**config.mk**
```make
export PLATFORM = ihp-sg13g2
export DESIGN_NAME = comm_controller_n
export DESIGN_NICKNAME = d
export VERILOG_FILES = /design/src/rtl/comm_pkg.sv /design/src/rtl/comm_tx_sequencer.sv /design/src/rtl/comm_controller_n.sv
export SDC_FILE = /design/constraint.sdc
export NUM_CORES = 1
export LEC_CHECK = 0
export ABC_AREA = 1
export ABC_CLOCK_PERIOD_IN_PS = 2300
export BUFFER_PORTS_ARGS = -buffer_cell sg13g2_buf_4
export CORE_MARGIN = 22
export CORE_UTILIZATION = 60
export CTS_BUF_LIST = sg13g2_buf_16
export CTS_CLUSTER_DIAMETER = 30
export CTS_CLUSTER_SIZE = 7
export DETAILED_ROUTE_END_ITERATION = 8
export PLACE_DENSITY_LB_ADDON = 0.15
export SYNTH_ARGS = -nofsm -noshare
export SYNTH_HDL_FRONTEND = slang
export SYNTH_HIERARCHICAL = 1
export SYNTH_SLANG_ARGS = --single-unit
```
**constraint.sdc**
```tcl
create_clock -name clk -period 2.3 [get_ports clk]
set_input_delay 0.46 -clock clk [delete_from_list [all_inputs] [get_ports clk]]
set_output_delay 0.46 -clock clk [all_outputs]
set_load 0.005 [all_outputs]
```
**src/rtl/comm_pkg.sv**
```systemverilog
// -----------------------------------------------------------------------------
// comm_pkg
// Shared definitions for the perceptron host protocol engine:
//   - opcode and response byte values
//   - FSM state encoding (shared by the top controller and the TX sequencer)
//   - transmit sequence kinds
//   - byte_lsb(): bit position of the idx-th byte of a packed word array
// -----------------------------------------------------------------------------
package comm_pkg;

  localparam logic [7:0] OP_READ       = 8'd5;
  localparam logic [7:0] OP_WR_WEIGHTS = 8'd50;
  localparam logic [7:0] OP_WR_INPUTS  = 8'd51;

  localparam logic [7:0] RESP_DATA     = 8'd100;
  localparam logic [7:0] RESP_OK       = 8'd101;
  localparam logic [7:0] RESP_ERR      = 8'd102;

  typedef enum logic [3:0] {
    IDLE,
    RX_WAIT,
    RX_STORE,
    RX_CHECK,
    COMMIT,
    TX_LOAD,
    TX_SEND,
    TX_GUARD,
    TX_WAIT
  } state_t;

  typedef enum logic [1:0] {
    TXK_READ,
    TXK_OK,
    TXK_ERR
  } tx_kind_t;

  // Bytes travel word 0 first and MSB first within a word, while word i sits
  // at [i*W +: W]. Maps a wire-order byte index onto its LSB bit position.
  function automatic int byte_lsb(input int idx, input int wb);
    return ((idx / wb) * wb + (wb - 1 - (idx % wb))) * 8;
  endfunction

  function automatic logic is_write_op(input logic [7:0] b);
    return (b == OP_WR_WEIGHTS) || (b == OP_WR_INPUTS);
  endfunction

endpackage

```
**src/rtl/comm_tx_sequencer.sv**
```systemverilog
// -----------------------------------------------------------------------------
// comm_tx_sequencer
// Hands one byte to the UART transmitter with a busy-aware handshake:
//   TX_SEND  : wait for tx_busy low, then pulse tx_send for one cycle
//   TX_GUARD : one cycle that ignores tx_busy (the UART needs a cycle to raise it)
//   TX_WAIT  : wait for tx_busy low, then pulse done and return to IDLE
// Ports:
//   clk, rst_n   clock, asynchronous active-low reset
//   tx_busy      UART transmitter busy
//   byte_in      byte to send, captured when start is high in IDLE
//   start        one-cycle request to send byte_in
//   done         one-cycle pulse when the UART has finished with the byte
//   tx_byte      byte to the UART, forced to 0 whenever tx_send is low
//   tx_send      one-cycle pulse starting a UART transmission
// -----------------------------------------------------------------------------
module comm_tx_sequencer
  import comm_pkg::*;
(
  input  logic       clk,
  input  logic       rst_n,
  input  logic       tx_busy,
  input  logic [7:0] byte_in,
  input  logic       start,
  output logic       done,
  output logic [7:0] tx_byte,
  output logic       tx_send
);

  state_t     state_q, state_d;
  logic [7:0] byte_q;

  // NOTE: sequential state uses non-blocking assignments so every flop samples
  // pre-edge values regardless of statement order.
  always_ff @(posedge clk or negedge rst_n) begin
    if (!rst_n) begin
      state_q <= IDLE;
      byte_q  <= '0;
    end else begin
      state_q <= state_d;
      if (state_q == IDLE && start) byte_q <= byte_in;
    end
  end

  // NOTE: every combinational output gets a default first so no path
  // through the case infers a latch.
  always_comb begin
    state_d = state_q;
    case (state_q)
      IDLE:     if (start)    state_d = TX_SEND;
      TX_SEND:  if (!tx_busy) state_d = TX_GUARD;
      TX_GUARD:               state_d = TX_WAIT;
      TX_WAIT:  if (!tx_busy) state_d = IDLE;
      default:                state_d = IDLE;
    endcase
  end

  always_comb begin
    tx_send = (state_q == TX_SEND) && !tx_busy;
    tx_byte = tx_send ? byte_q : 8'h00;
    done    = (state_q == TX_WAIT) && !tx_busy;
  end

endmodule

```
**src/rtl/comm_controller_n.sv**
```systemverilog
// -----------------------------------------------------------------------------
// comm_controller_n
// Byte-level host protocol engine between the UART rx/tx pair and an
// N-input perceptron core.
//   Write frame : opcode, N_INPUTS*WORD_BYTES payload bytes, XOR checksum
//                 -> RESP_OK and a one-cycle commit strobe, or RESP_ERR
//   Read        : READ -> RESP_DATA, weight words, result word, XOR checksum
//   Errors      : bad checksum, unknown opcode or inter-byte timeout send
//                 RESP_ERR and set the sticky frame_err flag
// Ports:
//   clk, rst_n          clock, asynchronous active-low reset
//   rx_byte, rx_ready   received byte, valid while rx_ready is high
//   rx_clear            one-cycle pulse consuming rx_byte
//   tx_busy             UART transmitter busy
//   tx_byte, tx_send    byte to transmit and its one-cycle start pulse
//   weights, result     live perceptron weights and output (read source)
//   weights_new         committed weights, word i at [i*W +: W]
//   inputs_new          committed inputs, same packing
//   weight_write        one-cycle strobe, weights_new updated this cycle
//   input_write         one-cycle strobe, inputs_new updated this cycle
//   frame_err           sticky error flag, cleared by the next good frame
// -----------------------------------------------------------------------------
module comm_controller_n
  import comm_pkg::*;
#(
  parameter int N_INPUTS       = 2,
  parameter int WORD_BYTES     = 2,
  parameter int TIMEOUT_CYCLES = 120000
) (
  input  logic                              clk,
  input  logic                              rst_n,
  input  logic [7:0]                        rx_byte,
  input  logic                              rx_ready,
  input  logic                              tx_busy,
  input  logic [N_INPUTS*8*WORD_BYTES-1:0]  weights,
  input  logic [8*WORD_BYTES-1:0]           result,
  output logic                              rx_clear,
  output logic [7:0]                        tx_byte,
  output logic                              tx_send,
  output logic [N_INPUTS*8*WORD_BYTES-1:0]  weights_new,
  output logic [N_INPUTS*8*WORD_BYTES-1:0]  inputs_new,
  output logic                              weight_write,
  output logic                              input_write,
  output logic                              frame_err
);

  localparam int W      = 8 * WORD_BYTES;
  localparam int P      = N_INPUTS * WORD_BYTES;        // payload bytes
  localparam int TX_LEN = P + WORD_BYTES + 2;           // full read reply
  localparam int CW     = $clog2(P + 1);
  localparam int IW     = $clog2(TX_LEN);
  localparam int TW     = (TIMEOUT_CYCLES > 1) ? $clog2(TIMEOUT_CYCLES) : 1;

  state_t                  state_q, state_d;
  tx_kind_t                tx_kind_q;
  logic [7:0]              op_q;
  logic [CW-1:0]           cnt_q;
  logic [7:0]              chk_q;
  logic [N_INPUTS*W-1:0]   shadow_q;
  logic [TW-1:0]           timer_q;
  logic [IW-1:0]           tx_idx_q;
  logic [7:0]              tx_chk_q;
  logic                    alive_q;

  logic                    rx_take;
  logic                    timer_fire;
  logic                    tx_last;
  logic [7:0]              load_byte;
  logic                    seq_start;
  logic                    seq_done;

  // alive_q is 0 only while reset is held and on the first edge after it,
  // keeping rx_clear low in reset even if the UART is already presenting a byte.
  assign rx_take    = rx_ready && alive_q;
  assign timer_fire = (timer_q == TW'(TIMEOUT_CYCLES - 1));
  assign tx_last    = (tx_kind_q != TXK_READ) || (int'(tx_idx_q) == TX_LEN - 1);

  // ---------------------------------------------------------------- state reg
  always_ff @(posedge clk or negedge rst_n) begin
    if (!rst_n) state_q <= IDLE;
    else        state_q <= state_d;
  end

  // --------------------------------------------------------------- next state
  always_comb begin
    state_d = state_q;
    case (state_q)
      IDLE: begin
        if (rx_take) state_d = is_write_op(rx_byte) ? RX_WAIT : TX_LOAD;
      end
      RX_WAIT: begin
        if (rx_ready)        state_d = (cnt_q != '0) ? RX_STORE : RX_CHECK;
        else if (timer_fire) state_d = TX_LOAD;
      end
      RX_STORE: state_d = RX_WAIT;
      RX_CHECK: state_d = (rx_byte == chk_q) ? COMMIT : TX_LOAD;
      COMMIT:   state_d = TX_LOAD;
      TX_LOAD:  state_d = TX_SEND;
      // The top parks in TX_SEND while the sequencer walks its own
      // TX_SEND / TX_GUARD / TX_WAIT handshake for the current byte.
      TX_SEND: begin
        if (seq_done) state_d = tx_last ? IDLE : TX_LOAD;
      end
      default: state_d = IDLE;
    endcase
  end

  // ------------------------------------------------------------------ outputs
  always_comb begin
    rx_clear  = 1'b0;
    seq_start = 1'b0;
    case (state_q)
      IDLE:               rx_clear  = rx_take;
      RX_STORE, RX_CHECK: rx_clear  = 1'b1;
      TX_LOAD:            seq_start = 1'b1;
      default: ;
    endcase
  end

  // Byte for the current reply position. Read data is sampled here, one byte
  // at a time, so a reply is not an atomic snapshot of the weights.
  always_comb begin
    load_byte = RESP_ERR;
    case (tx_kind_q)
      TXK_OK:  load_byte = RESP_OK;
      TXK_ERR: load_byte = RESP_ERR;
      default: begin
        if (tx_idx_q == '0) begin
          load_byte = RESP_DATA;
        end else if (int'(tx_idx_q) == TX_LEN - 1) begin
          load_byte = tx_chk_q;
        end else begin
          load_byte = 8'h00;
          for (int b = 0; b < P; b++)
            if (int'(tx_idx_q) == b + 1)
              load_byte = weights[byte_lsb(b, WORD_BYTES) +: 8];
          for (int b = 0; b < WORD_BYTES; b++)
            if (int'(tx_idx_q) == P + 1 + b)
              load_byte = result[byte_lsb(b, WORD_BYTES) +: 8];
        end
      end
    endcase
  end

  // ----------------------------------------------------------------- datapath
  // NOTE: the shadow buffer is a plain register vector, not a RAM, so it is
  // cleared by reset like every other flop here.
  always_ff @(posedge clk or negedge rst_n) begin
    if (!rst_n) begin
      tx_kind_q    <= TXK_OK;
      op_q         <= '0;
      cnt_q        <= '0;
      chk_q        <= '0;
      shadow_q     <= '0;
      timer_q      <= '0;
      tx_idx_q     <= '0;
      tx_chk_q     <= '0;
      alive_q      <= 1'b0;
      weights_new  <= '0;
      inputs_new   <= '0;
      weight_write <= 1'b0;
      input_write  <= 1'b0;
      frame_err    <= 1'b0;
    end else begin
      alive_q      <= 1'b1;
      weight_write <= 1'b0;
      input_write  <= 1'b0;

      case (state_q)
        IDLE: begin
          tx_idx_q <= '0;
          tx_chk_q <= '0;
          if (rx_take) begin
            timer_q <= '0;
            if (is_write_op(rx_byte)) begin
              op_q  <= rx_byte;
              cnt_q <= CW'(P);
              chk_q <= rx_byte;
            end else if (rx_byte == OP_READ) begin
              tx_kind_q <= TXK_READ;
            end else begin
              tx_kind_q <= TXK_ERR;
              frame_err <= 1'b1;
            end
          end
        end

        RX_WAIT: begin
          if (!rx_ready) begin
            if (timer_fire) begin
              timer_q   <= '0;
              tx_kind_q <= TXK_ERR;
              frame_err <= 1'b1;
            end else begin
              timer_q <= timer_q + TW'(1);
            end
          end
        end

        RX_STORE: begin
          for (int b = 0; b < P; b++)
            if (b == P - int'(cnt_q))
              shadow_q[byte_lsb(b, WORD_BYTES) +: 8] <= rx_byte;
          chk_q   <= chk_q ^ rx_byte;
          cnt_q   <= cnt_q - CW'(1);
          timer_q <= '0;
        end

        RX_CHECK: begin
          timer_q <= '0;
          if (rx_byte != chk_q) begin
            tx_kind_q <= TXK_ERR;
            frame_err <= 1'b1;
          end
        end

        // Committed words and their strobe change on the same edge, so the
        // core never sees a half-written word.
        COMMIT: begin
          if (op_q == OP_WR_WEIGHTS) begin
            weights_new  <= shadow_q;
            weight_write <= 1'b1;
          end else begin
            inputs_new  <= shadow_q;
            input_write <= 1'b1;
          end
          frame_err <= 1'b0;
          tx_kind_q <= TXK_OK;
        end

        TX_LOAD: tx_chk_q <= tx_chk_q ^ load_byte;

        TX_SEND: begin
          if (seq_done && !tx_last) tx_idx_q <= tx_idx_q + IW'(1);
        end

        default: ;
      endcase
    end
  end

  comm_tx_sequencer u_tx_seq (
    .clk     (clk),
    .rst_n   (rst_n),
    .tx_busy (tx_busy),
    .byte_in (load_byte),
    .start   (seq_start),
    .done    (seq_done),
    .tx_byte (tx_byte),
    .tx_send (tx_send)
  );

endmodule

```
==> impl_results.md <==
- Minimum setup slack among reg-to-reg paths: 750 ps
- Reg clk slew, reported paths: 20 ps
- Aggregate routed wire length: 28.5 mm
- Sum of overflow across all layers after global routing: 0
- Endpoint of the worst hold path: op_q[6]$_DFFE_PN0P_
- Sequential share of the synthesized area: 59.2%
- Max Cap Violations: 0
- Deepest clock path buffer count: 3
- Main flop type after synthesis: sg13g2_dfrbpq_1
- Routed vias: 6557
- Pleak: 446 nW
- Antenna cell count: 0
- Setup Total Neg Slack: 0 ps
- Max frequency: 0.608 GHz
- Number of nets in the final layout: 1087
- Worst Setup Path Type: reg -> out
- Slew @ Worst Pin: 322 ps
- Time the worst path needs with I/O delays and setup: 1650 ps
- Port Buffers: 136
- Filler cells: 765
- Leading post-synthesis cells by instance count: 163 x sg13g2_dfrbpq_1, 160 x sg13g2_nand2_1, 105 x sg13g2_o21ai_1
- Outcome: finished, violations left
- Tot Pwr: 12.5 mW
- PnR worst setup slack: 654 ps
- Initial Util: 61.1%
- Number of global-route vias before repair: 6641
- Number of max-slew violations in the final report: 0
- Drt first-iter violations: 443
- Cells along the critical path: nor3_2 > inv_4 > nor3_2 > a21o_1 > buf_4
- Crit-path max cell delay: 260 ps
- Avg Cell Area, Syn: 16.7 sq um
- Kind of end point of the critical path: output port
- Worst hold-check slack: 278 ps
- CTS sink cnt: 163
- Syn_nets: 866
- Final setup vio count: 0
- Number of distinct library cells after synthesis: 31
- Count of non-filler cells in the finished layout: 1028
- Post-synthesis xor/xnor area fraction: 0.969%
- Warning count from the yosys run: 4
- GR Util All Layers: 10.3%
- Leading cell types by total area after synthesis: sg13g2_dfrbpq_1 59%, sg13g2_nand2_1 8.6%, sg13g2_o21ai_1 7.1%, sg13g2_inv_1 4.0%, sg13g2_a22oi_1 2.6%
- Multiplexer fraction of the synthesized cell area: 0%
- Largest fanout on the critical path: 6
- Synth Instances: 806
- CTS root buf: sg13g2_buf_16
- TritonCTS clock tree: built
- Placer congestion estimate: 0.610
- Sort of element at the start of the critical path: register
- Half-perimeter wire length of the detailed placement result: 21.5 mm
- Complex-gate fraction of the synthesized area: 12.8%
- Pre-antenna DRT Iters: 7
- Hold buffer count at cts: 0
- Startpoint of the worst hold path: op_q[6]$_DFFE_PN0P_
- Area growth syn-to-layout: 32.3%
- Tapcell count: 0
- Fin Clk Skew: 19.7 ps
- Number of stages on the worst hold path: 1
- Floorplan row count: 39
- Core region area: 22100 sq um
- Violated checks: fanout limit
- Post-synth top area cell: sg13g2_dfrbpq_1
- Hold violation count in the final report: 0
- Crit path top cell by count: sg13g2_nor3_2
- Pins over their fanout limit: 1
- Most instantiated library cell after synthesis: sg13g2_dfrbpq_1
- Final routed DRC violation total: 0
- Pin count of the biggest net entering global routing: 17
- Chip Width: 194 um
- Antenna-violating nets left: 0
- Area fraction in and, or, nand and nor cells after synthesis: 20.1%
- Number of cells on the worst reg-to-reg path: 9
- Depth of the CTS H-tree: 5
- Antenna violations before repair: 0
- Min-delay worst type: reg -> reg
- Die boundary height: 194 um
- R2r endpoint: weights_new[23]$_DFFE_PN0P_
- Main combinational cell family by area after synthesis: simple AND/OR/NAND/NOR gates
- Post-route fraction of the period consumed by the critical path: 71.6%
- Area fraction of the dominant cell type after synthesis: 59.2%
- Die outline area: 37600 sq um
- Unrepaired setup endpoints after global routing: no
- FF+latch count, synth: 163
- Worst flop-to-flop path startpoint: state_q[1]$_DFFE_PN0P_
- Count of pins on the block boundary: 137
- Max stage delay cell, worst path: sg13g2_nor3_2
- Fraction of layout instances using a drive strength above 1: 21.1%
- Cell Pwr Density: 702 nW/um^2
- Worst slack at placement: 461 ps
- Data required time at the worst endpoint: 1840 ps
- Post-CTS Setup Inserts: 0
- Number of cells upsized or downsized after cts: 0
- Total instance count after detailed placement: 976
- Worst skew pair latency: 290 ps
- Drt wl/cell: 27.7 um
- Vias/cell: 6.38
- Cell area after synthesis: 13500 sq um
- Global-route wire length before repair: 44.5 mm
- Maximum resistive drop on vdd: 14.2 mV
- Number of clock buffers inserted by TritonCTS: 49
- Slew headroom: 87.2%
- CP Data Arrival Time: 1190 ps
-- stage by stage --
step	utilization, %	area [sq um]
finish	80.8	17800
global route	80.8	17800
CTS	80.8	17800
detailed placement	70.7	15600
global placement	70.7	15600
floorplan	-	13500
-- sequential cells by signal, indices dropped and copies added, names as in the netlist --
signal            count
shadow_q             32
weights_new          32
input_write           1
chk_q                 8
tx_chk_q              8
frame_err             1
tx_kind_q             2
timer_q              17
tx_idx_q              3
op_q                  8
u_tx_seq/state_q      3
state_q               3
cnt_q                 3
inputs_new           32
alive_q               1
weight_write          1
u_tx_seq/byte_q       8
-- area by class of cell --
cell class                      instances  area, sq um  area share [%]
Clock buffer                           49         2220            12.5
Clock inverter                          3         16.3          0.0915
Inverter                              104          584            3.27
Multi-Input combinational cell        505         4570            25.6
Sequential cell                       163         7990            44.7
Tie cell                                1         7.26          0.0407
Timing Repair Buffer                  203         2460            13.8
-- cell usage in the layout, fill, tap and decap left out --
cell type,synthesis,final
sg13g2_nor4_2,2,2
sg13g2_nand3_1,29,29
sg13g2_nand2_2,4,4
sg13g2_a21oi_1,32,32
sg13g2_inv_1,98,101
sg13g2_inv_2,4,4
sg13g2_nor2_2,9,9
sg13g2_buf_4,9,136
sg13g2_xor2_1,7,7
sg13g2_and2_1,2,2
sg13g2_a21o_1,5,5
sg13g2_nor2b_1,21,21
sg13g2_xnor2_1,2,2
sg13g2_dfrbpq_1,163,163
sg13g2_nand2_1,160,160
sg13g2_buf_1,11,65
sg13g2_nand3b_1,3,3
sg13g2_a22oi_1,32,32
sg13g2_nor3_2,9,9
sg13g2_and3_1,3,3
sg13g2_nor4_1,6,6
sg13g2_nand2b_1,5,5
sg13g2_tiehi,1,1
sg13g2_o21ai_1,105,105
sg13g2_buf_16,0,49
sg13g2_inv_4,2,2
sg13g2_a221oi_1,5,5
sg13g2_buf_2,12,2
sg13g2_nor3_1,6,6
sg13g2_nand4_1,22,22
sg13g2_nor2_1,36,36
-- layer usage --
metal   wire (um)  share of wire, %  track usage (%)
Metal5         45              0.16                0
Metal4       1010               3.5            0.121
Metal3      12200                43             15.5
Metal2      15200                53             27.0
-- how the worst max path moves through the flow --
stage                                                from              endpoint  depth (start not counted)
after floorplan                                rx_byte[7]  chk_q[1]$_DFFE_PN0P_                          8
after global placement                         rx_byte[2]  chk_q[1]$_DFFE_PN0P_                         10
after detailed placement                       rx_byte[2]  chk_q[1]$_DFFE_PN0P_                         10
after CTS                          state_q[2]$_DFFE_PN0P_              rx_clear                          5
after global routing      u_tx_seq/state_q[3]$_DFFE_PN0P_            tx_byte[0]                          5
final                              state_q[2]$_DFFE_PN0P_              rx_clear                          5
-- critical path, delay by kind of cell, from the launching register on --
| kind | cells | cell delay, ps |
|---|---|---|
| AND/OR/NAND/NOR | 2 | 390 |
| flip-flops | 1 | 230 |
| buffers and inverters | 2 | 160 |
| AO/OA/AOI/OAI | 1 | 120 |
-- power by group --
part	switching [mW]	total, mW	internal (mW)
Combinational	1.47	2.64	1.17
Clock	1.08	4.16	3.08
Sequential	0.449	5.72	5.27
Total	3.00	12.5	9.53
-- cells by family (layout without fill, tap and decap cells) --
logic type / count (synthesis) / in the layout
simple gates: 317 / 317
compound gates: 179 / 179
flops: 163 / 163
buf+inv: 137 / 359
xor+xnor: 9 / 9
other cells: 1 / 1
No activity file was read; power rests on OpenSTA's default activity.
